**config.mk**
```make
export PLATFORM = asap7
export DESIGN_NAME = cmd_arbiter_flat
export DESIGN_NICKNAME = d
export VERILOG_FILES = /design/src/rtl/cmd_arbiter_if.sv /design/src/rtl/cmd_arbiter.sv /design/src/flat_wrapper.sv
export SDC_FILE = /design/constraint.sdc
export NUM_CORES = 1
export LEC_CHECK = 0
export ABC_AREA = 1
export BUFFER_PORTS_ARGS = -buffer_cell BUFx4_ASAP7_75t_R
export CAP_MARGIN = 20
export CORE_MARGIN = 1
export CORE_UTILIZATION = 55
export CORNER = WC
export DETAILED_ROUTE_END_ITERATION = 16
export GPL_TIMING_DRIVEN = 0
export PLACE_DENSITY_LB_ADDON = 0.15
export SETUP_SLACK_MARGIN = 30.0
export SLEW_MARGIN = 20
export SYNTH_ARGS = -nofsm -noshare
export SYNTH_HDL_FRONTEND = slang
export SYNTH_SLANG_ARGS = --single-unit
```
**constraint.sdc**
```tcl
# times in ps, capacitances in fF
create_clock -name clk_i -period 645 [get_ports clk_i]
set_clock_uncertainty 5 [all_clocks]
set_input_delay 96.75 -clock clk_i [delete_from_list [all_inputs] [get_ports clk_i]]
set_output_delay 96.75 -clock clk_i [all_outputs]
set_load 1 [all_outputs]
```
**src/rtl/cmd_arbiter_if.sv**
```systemverilog
// Bundle of requester-side and cmd_logic-side signals around the SD CMD-line arbiter.
// The master modport is the environment (requesters + cmd_logic); slave is the arbiter.
interface cmd_arbiter_if #(
  parameter int NumReq = 3
);
  logic                   clk_en_p_i;
  logic                   abort_i;
  logic [NumReq-1:0]      req_valid_i;
  logic [NumReq*6-1:0]    req_cmd_i;
  logic [NumReq*32-1:0]   req_arg_i;
  logic [NumReq*2-1:0]    req_rsp_type_i;
  logic [NumReq-1:0]      req_ready_o;
  logic [NumReq-1:0]      done_o;
  logic                   done_err_o;
  logic [5:0]             cmd_o;
  logic [31:0]            arg_o;
  logic [1:0]             rsp_type_o;
  logic                   cmd_valid_o;
  logic                   cmd_ready_i;
  logic                   cmd_done_i;
  logic                   result_valid_i;
  logic                   rsp_err_i;
  logic                   timeout_i;
  logic [NumReq-1:0]      grant_o;
  logic                   busy_o;

  modport master (
    output clk_en_p_i, abort_i, req_valid_i, req_cmd_i, req_arg_i, req_rsp_type_i,
           cmd_ready_i, cmd_done_i, result_valid_i, rsp_err_i, timeout_i,
    input  req_ready_o, done_o, done_err_o, cmd_o, arg_o, rsp_type_o, cmd_valid_o,
           grant_o, busy_o
  );

  modport slave (
    input  clk_en_p_i, abort_i, req_valid_i, req_cmd_i, req_arg_i, req_rsp_type_i,
           cmd_ready_i, cmd_done_i, result_valid_i, rsp_err_i, timeout_i,
    output req_ready_o, done_o, done_err_o, cmd_o, arg_o, rsp_type_o, cmd_valid_o,
           grant_o, busy_o
  );
endinterface

```
**src/rtl/cmd_arbiter.sv**
```systemverilog
// Fixed-priority arbiter sharing one SD CMD-line engine between NumReq requesters,
// with an NCC idle gap (counted in sd_clk enables) between commands.
module cmd_arbiter #(
  parameter int NumReq    = 3,
  parameter int NccCycles = 8
) (
  input logic         clk_i,
  input logic         rst_ni,
  cmd_arbiter_if.slave bus
);

  localparam int              CntW    = $clog2(NccCycles + 1);
  localparam logic [CntW-1:0] CntLast = CntW'(NccCycles - 1);
  localparam logic [CntW-1:0] CntMax  = CntW'(NccCycles);
  localparam logic [1:0]      RspNone = 2'b00;

  typedef enum logic [1:0] {Idle, Issue, Wait, Gap} state_e;

  state_e              state_q, state_d;
  logic [NumReq-1:0]   grant_q, grant_d;
  logic [NumReq-1:0]   req_ready_q, req_ready_d;
  logic [NumReq-1:0]   done_q, done_d;
  logic                done_err_q, done_err_d;
  logic [5:0]          cmd_q, cmd_d;
  logic [31:0]         arg_q, arg_d;
  logic [1:0]          rsp_type_q, rsp_type_d;
  logic                cmd_valid_q, cmd_valid_d;
  logic                busy_q, busy_d;
  logic [CntW-1:0]     cnt_q, cnt_d;

  logic [NumReq-1:0]   pick;
  logic                end_evt;
  logic                end_err;

  // Isolate the lowest set bit: index 0 has the highest priority.
  function automatic logic [NumReq-1:0] lowest_onehot(input logic [NumReq-1:0] v);
    return v & (~v + NumReq'(1));
  endfunction

  always_comb begin
    state_d     = state_q;
    grant_d     = grant_q;
    req_ready_d = '0;
    done_d      = '0;
    done_err_d  = 1'b0;
    cmd_d       = cmd_q;
    arg_d       = arg_q;
    rsp_type_d  = rsp_type_q;
    cmd_valid_d = cmd_valid_q;
    cnt_d       = cnt_q;
    pick        = lowest_onehot(bus.req_valid_i);
    end_evt     = 1'b0;
    end_err     = 1'b0;

    if (bus.abort_i) begin
      state_d     = Idle;
      grant_d     = '0;
      cmd_valid_d = 1'b0;
      cnt_d       = '0;
    end else begin
      unique case (state_q)
        Idle: begin
          if (|bus.req_valid_i) begin
            for (int i = 0; i < NumReq; i++) begin
              if (pick[i]) begin
                cmd_d      = bus.req_cmd_i[i*6 +: 6];
                arg_d      = bus.req_arg_i[i*32 +: 32];
                rsp_type_d = bus.req_rsp_type_i[i*2 +: 2];
              end
            end
            grant_d     = pick;
            cmd_valid_d = 1'b1;
            state_d     = Issue;
          end
        end
        Issue: begin
          if (cmd_valid_q && bus.cmd_ready_i) begin
            req_ready_d = grant_q;
            cmd_valid_d = 1'b0;
            state_d     = Wait;
          end
        end
        Wait: begin
          // A timeout wins over a same-cycle result.
          if (rsp_type_q == RspNone) begin
            end_evt = bus.cmd_done_i;
          end else if (bus.timeout_i) begin
            end_evt = 1'b1;
            end_err = 1'b1;
          end else if (bus.result_valid_i) begin
            end_evt = 1'b1;
            end_err = bus.rsp_err_i;
          end
          if (end_evt) begin
            done_d     = grant_q;
            done_err_d = end_err;
            cnt_d      = '0;
            state_d    = Gap;
          end
        end
        Gap: begin
          if (bus.clk_en_p_i) begin
            if (cnt_q == CntLast) begin
              state_d = Idle;
              grant_d = '0;
            end else if (cnt_q != CntMax) begin
              cnt_d = cnt_q + 1'b1;
            end
          end
        end
        default: state_d = Idle;
      endcase
    end

    busy_d = (state_d != Idle);
  end

  always_ff @(posedge clk_i or negedge rst_ni) begin
    if (!rst_ni) begin
      state_q     <= Idle;
      grant_q     <= '0;
      req_ready_q <= '0;
      done_q      <= '0;
      done_err_q  <= 1'b0;
      cmd_q       <= '0;
      arg_q       <= '0;
      rsp_type_q  <= '0;
      cmd_valid_q <= 1'b0;
      busy_q      <= 1'b0;
      cnt_q       <= '0;
    end else begin
      state_q     <= state_d;
      grant_q     <= grant_d;
      req_ready_q <= req_ready_d;
      done_q      <= done_d;
      done_err_q  <= done_err_d;
      cmd_q       <= cmd_d;
      arg_q       <= arg_d;
      rsp_type_q  <= rsp_type_d;
      cmd_valid_q <= cmd_valid_d;
      busy_q      <= busy_d;
      cnt_q       <= cnt_d;
    end
  end

  assign bus.grant_o     = grant_q;
  assign bus.req_ready_o = req_ready_q;
  assign bus.done_o      = done_q;
  assign bus.done_err_o  = done_err_q;
  assign bus.cmd_o       = cmd_q;
  assign bus.arg_o       = arg_q;
  assign bus.rsp_type_o  = rsp_type_q;
  assign bus.cmd_valid_o = cmd_valid_q;
  assign bus.busy_o      = busy_q;

endmodule

```
**src/flat_wrapper.sv**
```systemverilog
// flat-port wrapper written by rule: the top's interface ports become plain ports
module cmd_arbiter_flat 
#(
  parameter int NumReq    = 3,
  parameter int NccCycles = 8
)
  (clk_i, rst_ni, bus_clk_en_p_i, bus_abort_i, bus_req_valid_i, bus_req_cmd_i, bus_req_arg_i, bus_req_rsp_type_i, bus_cmd_ready_i, bus_cmd_done_i, bus_result_valid_i, bus_rsp_err_i, bus_timeout_i, bus_req_ready_o, bus_done_o, bus_done_err_o, bus_cmd_o, bus_arg_o, bus_rsp_type_o, bus_cmd_valid_o, bus_grant_o, bus_busy_o);
  cmd_arbiter_if #(.NumReq(NumReq)) bus_i ();
  input logic clk_i;
  input logic rst_ni;
  input wire logic [$bits(bus_i.clk_en_p_i)-1:0] bus_clk_en_p_i;
  input wire logic [$bits(bus_i.abort_i)-1:0] bus_abort_i;
  input wire logic [$bits(bus_i.req_valid_i)-1:0] bus_req_valid_i;
  input wire logic [$bits(bus_i.req_cmd_i)-1:0] bus_req_cmd_i;
  input wire logic [$bits(bus_i.req_arg_i)-1:0] bus_req_arg_i;
  input wire logic [$bits(bus_i.req_rsp_type_i)-1:0] bus_req_rsp_type_i;
  input wire logic [$bits(bus_i.cmd_ready_i)-1:0] bus_cmd_ready_i;
  input wire logic [$bits(bus_i.cmd_done_i)-1:0] bus_cmd_done_i;
  input wire logic [$bits(bus_i.result_valid_i)-1:0] bus_result_valid_i;
  input wire logic [$bits(bus_i.rsp_err_i)-1:0] bus_rsp_err_i;
  input wire logic [$bits(bus_i.timeout_i)-1:0] bus_timeout_i;
  output wire logic [$bits(bus_i.req_ready_o)-1:0] bus_req_ready_o;
  output wire logic [$bits(bus_i.done_o)-1:0] bus_done_o;
  output wire logic [$bits(bus_i.done_err_o)-1:0] bus_done_err_o;
  output wire logic [$bits(bus_i.cmd_o)-1:0] bus_cmd_o;
  output wire logic [$bits(bus_i.arg_o)-1:0] bus_arg_o;
  output wire logic [$bits(bus_i.rsp_type_o)-1:0] bus_rsp_type_o;
  output wire logic [$bits(bus_i.cmd_valid_o)-1:0] bus_cmd_valid_o;
  output wire logic [$bits(bus_i.grant_o)-1:0] bus_grant_o;
  output wire logic [$bits(bus_i.busy_o)-1:0] bus_busy_o;
  assign bus_i.clk_en_p_i = bus_clk_en_p_i;
  assign bus_i.abort_i = bus_abort_i;
  assign bus_i.req_valid_i = bus_req_valid_i;
  assign bus_i.req_cmd_i = bus_req_cmd_i;
  assign bus_i.req_arg_i = bus_req_arg_i;
  assign bus_i.req_rsp_type_i = bus_req_rsp_type_i;
  assign bus_i.cmd_ready_i = bus_cmd_ready_i;
  assign bus_i.cmd_done_i = bus_cmd_done_i;
  assign bus_i.result_valid_i = bus_result_valid_i;
  assign bus_i.rsp_err_i = bus_rsp_err_i;
  assign bus_i.timeout_i = bus_timeout_i;
  assign bus_req_ready_o = bus_i.req_ready_o;
  assign bus_done_o = bus_i.done_o;
  assign bus_done_err_o = bus_i.done_err_o;
  assign bus_cmd_o = bus_i.cmd_o;
  assign bus_arg_o = bus_i.arg_o;
  assign bus_rsp_type_o = bus_i.rsp_type_o;
  assign bus_cmd_valid_o = bus_i.cmd_valid_o;
  assign bus_grant_o = bus_i.grant_o;
  assign bus_busy_o = bus_i.busy_o;
  cmd_arbiter #(.NumReq(NumReq), .NccCycles(NccCycles)) u_core (.clk_i(clk_i), .rst_ni(rst_ni), .bus(bus_i));
endmodule
```
==> results of run 1 <==
[layout make-up]
class,instances,area share [%]
Clock inverter,2,0.1746
Tie cell,58,3.038
Multi-Input combinational cell,288,35.24
Inverter,69,3.649
Clock buffer,14,1.973
Buffer,33,4.767
Tap cell,74,2.584
Timing Repair Buffer,182,22.25
Sequential cell,58,26.33
[flip-flops by register name, summed over array words and instances (netlist names)]
signal / cells
u_core.bus.busy_o: 1
u_core.bus.rsp_type_o: 2
u_core.bus.req_ready_o: 3
u_core.state_q: 2
u_core.bus.done_err_o: 1
u_core.bus.grant_o: 3
u_core.bus.cmd_valid_o: 1
u_core.bus.arg_o: 32
u_core.bus.cmd_o: 6
u_core.bus.done_o: 3
u_core.cnt_q: 4
[power by group through the flow]
| stage | logic (uW) | clock network [uW] | registers [uW] |
|---|---|---|---|
| after CTS | 221 | 67.4 | 147 |
| after global routing | 231 | 70.4 | 149 |
| final | 220 | 66.9 | 147 |
| after floorplan | 132 | 0 | 146 |
| after detailed placement | 220 | 0 | 149 |
| after global placement | 217 | 0 | 148 |
[stage by stage]
step	setup WS (ps)	instance area [um^2]	utilization (%)	instances	power [uW]
6_report	252.0	83.50	81.47	778	433.3
5_1_grt	244.3	83.50	81.47	778	450.0
4_1_cts	254.7	83.50	81.47	778	435.0
3_5_place_dp	230.5	81.71	79.72	762	369.3
3_3_place_gp	233.0	81.71	79.72	762	365.2
2_1_floorplan	292.2	60.97	-	506	278.3
[routing by layer]
layer / routed length, um / global-route usage [%] / share of wire, % / up-vias
M2: 470 / 26.57 / 32 / 2567
M6: 0 / 0 / 0 / 0
M4: 216 / 5.158 / 15 / 98
M5: 89 / 4.728 / 6.1 / 0
M3: 677 / 22.98 / 47 / 409
M1: - / - / - / 1927
M7: 0 / 0 / 0 / -
[layout by cell type (no fill, tap or decap), drive strengths merged]
cell	netlist	routed
NOR2	20	20
OR3	3	3
AND4	4	4
AO21	55	55
AOI22	28	28
INV	69	71
AND2	5	5
DFFASRHQN	58	58
AOI21	31	31
BUF	33	229
OR2	1	1
OR4	1	1
OAI21	40	40
NAND2	57	57
NAND3	5	5
OA21	2	2
TIEHI	1	58
AND3	36	36
[kinds of logic after synthesis]
family	Yosys count	synth area share [%]
DFF	58	37.60
and+or+nand+nor	132	20.59
AOI/OAI and AO/OA	156	29.72
buffers and inverters	102	12.02
other	1	0.07479
[worst register-to-register path: stages (launching register included)]
cell,delay [ps]
DFFASRHQNx1,129
NAND2x1,48
NAND2x1,21
NAND2x1,38
OAI21x1,46
AND2x2,54
OAI21x1,20
[worst paths after layout]
path	start	end	slack, ps	cells past startpoint
setup / recovery	u_core.bus.rsp_type_o[1]$_DFFE_PN0P_	u_core.cnt_q[0]$_DFFE_PN0P_	252	6
hold / removal	rst_ni	u_core.cnt_q[2]$_DFFE_PN0P_	19	1
setup reg to reg	u_core.bus.rsp_type_o[1]$_DFFE_PN0P_	u_core.cnt_q[0]$_DFFE_PN0P_	252	6
hold reg to reg	u_core.bus.arg_o[27]$_DFFE_PN0P_	u_core.bus.arg_o[27]$_DFFE_PN0P_	77	1
max in group asynchronous	rst_ni	u_core.bus.done_o[2]$_DFF_PN0_	528	1
min in group clk_i	bus_req_arg_i[88]	u_core.bus.arg_o[24]$_DFFE_PN0P_	33	3
==> metrics.cfg, run 1 <==
[timing]
fin_hold_ws_ps=19.25
setup_viol=0
fin_tns_setup_ps=0
relSlewSlack_pct=23.88
fmax_mhz=2544
slew_violations=0
fin_crit_sh_pct=60.93
layout_min_cycle_time_ps=393.0
hold_viol=0
tightest_slew_ps=243.6
rsz0062_at_grt=no

[grt]
grt-ovfl-total=0
grt_max_degree=59
grt_util_all_layers_pct=12.03
grt_pass1_vias=4966
grt_pass1_wl_um=2329

[layout]
drive_gt1_share_pct=34.23
fin_nets=831
multiInputGateArea_um2=29.42
area_growth_pct=42.78
antenna_cells=0
seq_area_um2=21.99
fillers=519

[floorplan]
die_w_um=12.31
die_h_um=12.31
die_area_um2=151.6
ioPinCount=184
rows=37
core_area_um2=102.5
start_util_pct=57.06

[pwr]
power_frac_comb_pct=50.7
p_switching_uw=154.3
pwr-share-seq_pct=33.8
clkPwrFrac_pct=15.4
vdd_ir_drop_max_uv=2715
swShare_pct=35.61
p_int_uw=278.1
leakage_uw=0.9156
p_per_area_nw_per_um2=5189

[worst_setup_path]
crit_required_ps=699
crit_path_max_incr_delay_ps=129
critical-path-slowest-cell=DFFASRHQNx1
cp-end-kind=flop
arrival_ps=447
path_class=reg -> reg
worstPathMaxFanout=5
cp.buffers_inverters=0
crit_chain=NAND2x1, NAND2x1, NAND2x1, OAI21x1, AND2x2, OAI21x1
crit_path_start_kind=flop
path_delay_family=simple AND/OR/NAND/NOR gates
path_common_cell=NAND2x1

[clock_tree]
ctsResizeCount=0
holdBufCountCts=0
cts_tree=built
clockBufferDepth=2
clkSinkCount=58
cts_setup_buffers=0
clkSlewWorstSetupHoldPaths_ps=49
worstSkewPairLatency_ps=94
clock-root-buffer=BUFx2
cts_htree_levels=3
numCtsBuffers=9

[detailed_routing]
wl_um=1454
dr.pass1.iters=4
routedWlPerCell_um=1.869
ant_nets=0
drt-initial-drc-count=61
via_per_inst=6.428
vias=5001
drc_errors=0

[synthesis]
yosys.area.top_type_share_pct=37.60
yosys-top-cells-count=INVx1 (68), DFFASRHQNx1 (58), NAND2x1 (57), AO21x1 (55), OAI21x1 (40)
async_flop_share_pct=100.0
synth_area_leaders=DFFASRHQNx1 (38%), NAND2x1 (8.5%), AO21x1 (8.2%), OAI21x1 (8.0%), AOI22x1 (7.0%)
yosysMostFrequentCell=INVx1
synth_seq_cells=58
postSynthAreaPerCell_um2=0.1302
ys_types=24
synth_ff_type=DFFASRHQNx1
yosysWarnings=1
synth.largest_area_cell=DFFASRHQNx1
yosysSeqAreaShare_pct=37.60
syn_inst=449
syn_area_um2=58.48

[place]
hpwl_um=1187
gp_congestion=0.5644
numPortBuffers=182

[hold_path]
hold_path.class=in -> async

[job]
maxCapViolations=0

[run_status]
outcome=complete, no violations

(Power assumes the default switching activity.)
==> inputs of run 2 (changes only) <==
CORE_UTILIZATION = 51   (was 55)
clock period = 370 ps   (was 645 ps; I/O delays follow)
==> metrics.cfg, run 2 (same netlist as run 1, synthesis figures left out) <==
[layout]
post-route-cell-area_um2=87.63  ; was 83.50 um^2
antenna_cells=0  ; unchanged
fin_cells=819  ; was 778
multiInputGateArea_um2=29.85  ; was 29.42 um^2
drive_gt1_share_pct=39.14  ; was 34.23%
fin_nets=868  ; was 831
largest_register_ffs=32  ; unchanged
layout_common_cells=BUFx4 (189), INVx1 (62), DFFASRHQNx1 (58), TIEHIx1 (58)  ; was BUFx4 (182), INVx1 (68), DFFASRHQNx1 (58), TIEHIx1 (58), NAND2x1 (57)
fillers=561  ; was 519
seq_area_um2=21.99  ; unchanged
final_util_pct=78.22  ; was 81.47%
area_growth_pct=49.84  ; was 42.78%
layout_commonest_cell=BUFx4  ; unchanged

[worst_setup_path]
crit_chain=BUFx6f, AND3x2, NAND2x2, BUFx6f, BUFx6f, BUFx12f, NAND2x1, OAI21x1  ; was NAND2x1, NAND2x1, NAND2x1, OAI21x1, AND2x2, OAI21x1
worstPathMaxFanout=10  ; was 5
crit_path_max_incr_delay_ps=95  ; was 129 ps
path_delay_family=buffers and inverters  ; was simple AND/OR/NAND/NOR gates
path_class=reg -> reg  ; unchanged
crit_path_start_kind=flop  ; unchanged
cp.buffers_inverters=4  ; was 0
startpoint=u_core.state_q[1]$_DFF_PN0_  ; was u_core.bus.rsp_type_o[1]$_DFFE_PN0P_
path_common_cell=BUFx6f  ; was NAND2x1
r2r_start=u_core.state_q[1]$_DFF_PN0_  ; was u_core.bus.rsp_type_o[1]$_DFFE_PN0P_
cp-end-kind=flop  ; unchanged
arrival_ps=408  ; was 447 ps
crit_required_ps=422  ; was 699 ps
critical-path-slowest-cell=DFFASRHQNx1  ; unchanged

[pwr]
pwr-share-seq_pct=31.3  ; was 33.8%
swShare_pct=34.45  ; was 35.61%
vdd_ir_drop_max_uv=5460  ; was 2715 uV
leakage_uw=0.9911  ; was 0.9156 uW
p_switching_uw=276.1  ; was 154.3 uW
p_per_area_nw_per_um2=9147  ; was 5189 nW/um^2
clkPwrFrac_pct=15.9  ; was 15.4%
power_frac_comb_pct=52.7  ; was 50.7%
p_int_uw=524.4  ; was 278.1 uW

[place]
pre_cts_ws_ps=-5.566  ; was 230.5 ps
place_area_um2=81.93  ; was 81.71 um^2
gp_congestion=0.5494  ; was 0.5644
numPortBuffers=182  ; unchanged
dp.cells=766  ; was 762
hpwl_um=1168  ; was 1187 um

[timing]
fmax_mhz=2808  ; was 2544 MHz
tightest_slew_ps=224.6  ; was 243.6 ps
relSlewSlack_pct=29.81  ; was 23.88%
hold_viol=1  ; was 0
rsz0062_at_grt=yes  ; was no
slew_violations=0  ; unchanged
fin_ws_ps=13.88  ; was 252.0 ps
fin_crit_sh_pct=96.25  ; was 60.93%
layout_min_cycle_time_ps=356.1  ; was 393.0 ps
fin_hold_ws_ps=-0.04159  ; was 19.25 ps
setup_viol=0  ; unchanged

[floorplan]
die_w_um=12.71  ; was 12.31 um
die_h_um=12.71  ; was 12.31 um
ioPinCount=184  ; unchanged
die_area_um2=161.5  ; was 151.6 um^2
start_util_pct=52.21  ; was 57.06%
rows=39  ; was 37
core_area_um2=112.0  ; was 102.5 um^2

[grt]
grt_pass1_wl_um=2409  ; was 2329 um
grt_max_degree=59  ; unchanged
grt_pass1_vias=5017  ; was 4966
grt-ovfl-total=0  ; unchanged
grt_util_all_layers_pct=11.48  ; was 12.03%

[detailed_routing]
drt-initial-drc-count=85  ; was 61
ant_nets=0  ; unchanged
wl_m2_um=536  ; was 470 um
via_per_inst=6.255  ; was 6.428
m3WireLength_um=682  ; was 677 um
wl_m4_um=202  ; was 216 um
vias=5123  ; was 5001
drc_errors=0  ; unchanged
dr.pass1.iters=4  ; unchanged
wl_um=1522  ; was 1454 um
routedWlPerCell_um=1.858  ; was 1.869 um

[clock_tree]
clkSinkCount=58  ; unchanged
numCtsBuffers=9  ; unchanged
clockBufferDepth=2  ; unchanged
cts_htree_levels=3  ; unchanged
worstSkewPairLatency_ps=89  ; was 94 ps
cts_tree=built  ; unchanged
clkSlewWorstSetupHoldPaths_ps=29  ; was 49 ps
clock-root-buffer=BUFx4  ; was BUFx2

[run_status]
violations=negative hold slack
outcome=finished with violations  ; was complete, no violations

[job]
maxCapViolations=0  ; unchanged

[hold_path]
hold_path.class=in -> async  ; unchanged

-- run 2: cell count changes in the layout (fill, tap and decap cells not counted), sizes merged --
cell / previous run / this run
INV: 71 / 69
BUF: 229 / 268
-- run 2: path summary, 6_finish.rpt --
check,to,slack [ps],cells past startpoint
min in group clk_i,u_core.bus.arg_o[6]$_DFFE_PN0P_,3,3
hold reg to reg,u_core.bus.arg_o[18]$_DFFE_PN0P_,79,1
setup / recovery,u_core.bus.arg_o[15]$_DFFE_PN0P_,14,8
setup reg to reg,u_core.bus.arg_o[15]$_DFFE_PN0P_,14,8
max in group asynchronous,u_core.bus.arg_o[7]$_DFFE_PN0P_,299,1
hold / removal,u_core.bus.done_o[1]$_DFF_PN0_,-0.04,1
-- run 2: power by group through the flow --
stage          registers (uW)  clock network [uW]  logic (uW)
5_1_grt                   255                 134         444
4_1_cts                   252                 128         416
6_report                  251                 128         423
3_3_place_gp              258                   0         379
2_1_floorplan             254                   0         231
3_5_place_dp              260                   0         383
-- run 2: final cells by class --
type                    instances  share of cell area (%)
plain buffers                  33                   4.642
well taps                      78                   2.596
inverters                      69                   3.594
flip-flops and latches         58                   25.09
multi-input cells             288                   34.06
repair buffers                219                   24.84
clock buffers                  16                   2.280
tie cells                      58                   2.895
-- run 2: stage by stage --
stage               total power [uW]  setup TNS (ps)  hold WS, ps
finish                         801.5               0     -0.04159
global route                   833.0               0       0.1169
CTS                            795.7               0      0.04294
detailed placement             643.1          -15.94        78.62
global placement               636.9         -0.7020        77.48
floorplan                      485.0               0        22.25
-- run 2: what timing repair did --
action                     in CTS  in global routing
cloned                          4                  0
setup buffers                  13                  3
hold endpoints to repair        1                 16
pin swaps                       5                  3
hold buffers                    1                 16
resized for setup              13                  8
setup endpoints to repair      50                 53
-- run 2: layer usage --
metal  vias up  global-route usage, %  part of all wire [%]
M4         102                  5.225                    13
M5           0                  5.522                   6.6
M1        2001                      -                     -
M7           -                      0                     0
M6           0                      0                     0
M2        2628                  25.48                    35
M3         392                  20.87                    45
==> inputs of run 3 (changes only) <==
ABC_AREA = 0   (was 1)
CORE_UTILIZATION = 52   (was 51)
==> metrics.cfg, run 3 <==
[clock_tree]
cts_tree=built  ; unchanged
clock-root-buffer=BUFx4  ; unchanged
worstSkewPairLatency_ps=90  ; was 89 ps
clockBufferDepth=2  ; unchanged
cts_htree_levels=3  ; unchanged
clkSinkCount=58  ; unchanged
numCtsBuffers=9  ; unchanged
clkSlewWorstSetupHoldPaths_ps=31  ; was 29 ps

[synthesis]
syn_inst=464  ; was 449
synth_area_leaders=DFFASRHQNx1 (34%), OA31x2 (15%), OA21x2 (6.7%), AO21x2 (6.4%), AND3x1 (6.3%)  ; was DFFASRHQNx1 (38%), NAND2x1 (8.5%), AO21x1 (8.2%), OAI21x1 (8.0%), AOI22x1 (7.0%)
async_flop_share_pct=100.0  ; unchanged
yosysMostFrequentCell=INVx1  ; unchanged
yosys-top-cells-count=INVx1 (62), DFFASRHQNx1 (58), AND3x1 (46), NOR2x1 (46)  ; was INVx1 (68), DFFASRHQNx1 (58), NAND2x1 (57), AO21x1 (55), OAI21x1 (40)
yosysWarnings=1  ; unchanged
postSynthAreaPerCell_um2=0.1382  ; was 0.1302 um^2
syn_area_um2=64.14  ; was 58.48 um^2
ys_types=30  ; was 24
synth.largest_area_cell=DFFASRHQNx1  ; unchanged
synth_seq_cells=58  ; unchanged
yosys.area.top_type_share_pct=34.28  ; was 37.60%
synth_ff_type=DFFASRHQNx1  ; unchanged
yosysSeqAreaShare_pct=34.28  ; was 37.60%

[layout]
fillers=586  ; was 561
final_util_pct=77.61  ; was 78.22%
antenna_cells=0  ; unchanged
fin_cells=824  ; was 819
largest_register_ffs=32  ; unchanged
layout_commonest_cell=BUFx4  ; unchanged
seq_area_um2=21.99  ; unchanged
fin_nets=871  ; was 868
drive_gt1_share_pct=55.51  ; was 39.14%
post-route-cell-area_um2=92.79  ; was 87.63 um^2
multiInputGateArea_um2=34.76  ; was 29.85 um^2
area_growth_pct=44.67  ; was 49.84%
layout_common_cells=BUFx4 (189), INVx1 (60), DFFASRHQNx1 (58), TIEHIx1 (58), AND3x1 (45)  ; was BUFx4 (189), INVx1 (62), DFFASRHQNx1 (58), TIEHIx1 (58)

[grt]
grt-ovfl-total=0  ; unchanged
grt_max_degree=59  ; unchanged
grt_pass1_wl_um=2530  ; was 2409 um
grt_util_all_layers_pct=11.72  ; was 11.48%
grt_pass1_vias=5416  ; was 5017

[floorplan]
core_area_um2=119.6  ; was 112.0 um^2
die_h_um=13.11  ; was 12.71 um
ioPinCount=184  ; unchanged
start_util_pct=53.65  ; was 52.21%
die_area_um2=171.7  ; was 161.5 um^2
die_w_um=13.11  ; was 12.71 um
rows=40  ; was 39

[worst_setup_path]
worstPathMaxFanout=4  ; was 10
crit_path_start_kind=flop  ; unchanged
path_class=reg -> reg  ; unchanged
critical-path-slowest-cell=DFFASRHQNx1  ; unchanged
crit_path_max_incr_delay_ps=116  ; was 95 ps
path_delay_family=compound AO/OA/AOI/OAI gates  ; was buffers and inverters
arrival_ps=408  ; about the same
crit_required_ps=422  ; about the same
cp.buffers_inverters=0  ; was 4
crit_chain=AO211x2, OA211x2, AO221x2, AOI21x1  ; was BUFx6f, AND3x2, NAND2x2, BUFx6f, BUFx6f, BUFx12f, NAND2x1, OAI21x1
cp-end-kind=flop  ; unchanged

[timing]
fin_hold_ws_ps=6.564  ; was -0.04159 ps
relSlewSlack_pct=23.57  ; was 29.81%
rsz0062_at_grt=yes  ; unchanged
tightest_slew_ps=244.6  ; was 224.6 ps
hold_viol=0  ; was 1
slew_violations=0  ; unchanged
fin_crit_sh_pct=96.25  ; about the same
fmax_mhz=2808  ; about the same
setup_viol=0  ; unchanged
layout_min_cycle_time_ps=356.1  ; about the same

[pwr]
p_per_area_nw_per_um2=7248  ; was 9147 nW/um^2
leakage_uw=1.096  ; was 0.9911 uW
vdd_ir_drop_max_uv=5652  ; was 5460 uV
total_power_uw=672.5  ; was 801.5 uW

[detailed_routing]
vias=5498  ; was 5123
drc_errors=0  ; unchanged
ant_nets=0  ; unchanged
routedWlPerCell_um=2.021  ; was 1.858 um
drt-initial-drc-count=120  ; was 85
via_per_inst=6.672  ; was 6.255
dr.pass1.iters=2  ; was 4
wl_um=1665  ; was 1522 um

[place]
dp.cells=783  ; was 766
numPortBuffers=182  ; unchanged
place_area_um2=87.77  ; was 81.93 um^2
gp_congestion=0.5369  ; was 0.5494
hpwl_um=1268  ; was 1168 um

[job]
maxCapViolations=0  ; unchanged

[run_status]
outcome=complete, no violations  ; was finished with violations

[hold_path]
hold_path.class=in -> reg  ; was in -> async

-- run 3: worst reg2reg max path, stage by stage, from the launching register on --
cell and delay [ps]:
DFFASRHQNx1 116, AO211x2 44, OA211x2 64, AO221x2 72
AOI21x1 24
-- run 3: area by class of cell --
type | instances | area share (%)
multi-input combinational | 302 | 37.46
inverter | 62 | 2.954
buffer | 41 | 5.783
timing repair buffer | 207 | 22.75
sequential | 58 | 23.70
clock buffer | 14 | 1.917
clock inverter | 2 | 0.1886
tap | 80 | 2.514
tie | 58 | 2.734
-- run 3: report_power, final --
| part | internal, uW | switching, uW |
|---|---|---|
| Clock | 71.8 | 55.0 |
| Combinational | 209 | 122 |
| Sequential | 181 | 32.0 |
| Total | 462 | 209 |
-- run 3: final timing paths --
path / end / cells past startpoint / start / slack, ps
max in group asynchronous: u_core.bus.arg_o[10]$_DFFE_PN0P_ / 2 / rst_ni / 268
min reg2reg: u_core.bus.done_o[2]$_DFF_PN0_ / 2 / u_core.bus.grant_o[2]$_DFFE_PN0P_ / 95
max: u_core.cnt_q[3]$_DFFE_PN0P_ / 4 / u_core.bus.rsp_type_o[0]$_DFFE_PN0P_ / 14
min in group asynchronous: u_core.bus.arg_o[21]$_DFFE_PN0P_ / 2 / rst_ni / 11
min: u_core.bus.grant_o[1]$_DFFE_PN0P_ / 3 / bus_abort_i / 7
max reg2reg: u_core.cnt_q[3]$_DFFE_PN0P_ / 4 / u_core.bus.rsp_type_o[0]$_DFFE_PN0P_ / 14
-- run 3: cell families (layout without fill, tap and decap cells) --
group	Yosys count	count (layout)	synth area share, %
compound gates	141	141	30.98
buf+inv	103	326	12.14
flops	58	58	34.28
other cells	1	58	0.06820
simple gates	161	161	22.53
-- run 3: per-stage QoR --
stage | setup TNS [ps] | worst slack (ps)
final | 0 | 13.88
after detailed placement | -929.0 | -24.98
after global placement | -829.3 | -21.07
after global routing | 0 | 7.854
after floorplan | 0 | 6.080
after CTS | 0 | 16.45
-- run 3: what timing repair did --
action,CTS,global route
gates cloned,0,3
hold buffers,0,1
gates resized for setup,11,20
endpoints found under the hold margin,0,6
setup buffers,14,7
pin swaps,6,10
setup endpoints to repair,51,58
-- run 3: per-layer routing --
layer / vias up / routed length, um / share of wire (%) / GRT usage, %
M7: - / 0 / 0 / 0
M6: 0 / 0 / 0 / 0
M5: 0 / 113 / 6.8 / 5.920
M4: 111 / 224 / 13 / 4.999
M3: 402 / 816 / 49 / 23.79
M2: 2904 / 511 / 31 / 23.10
M1: 2081 / - / - / -
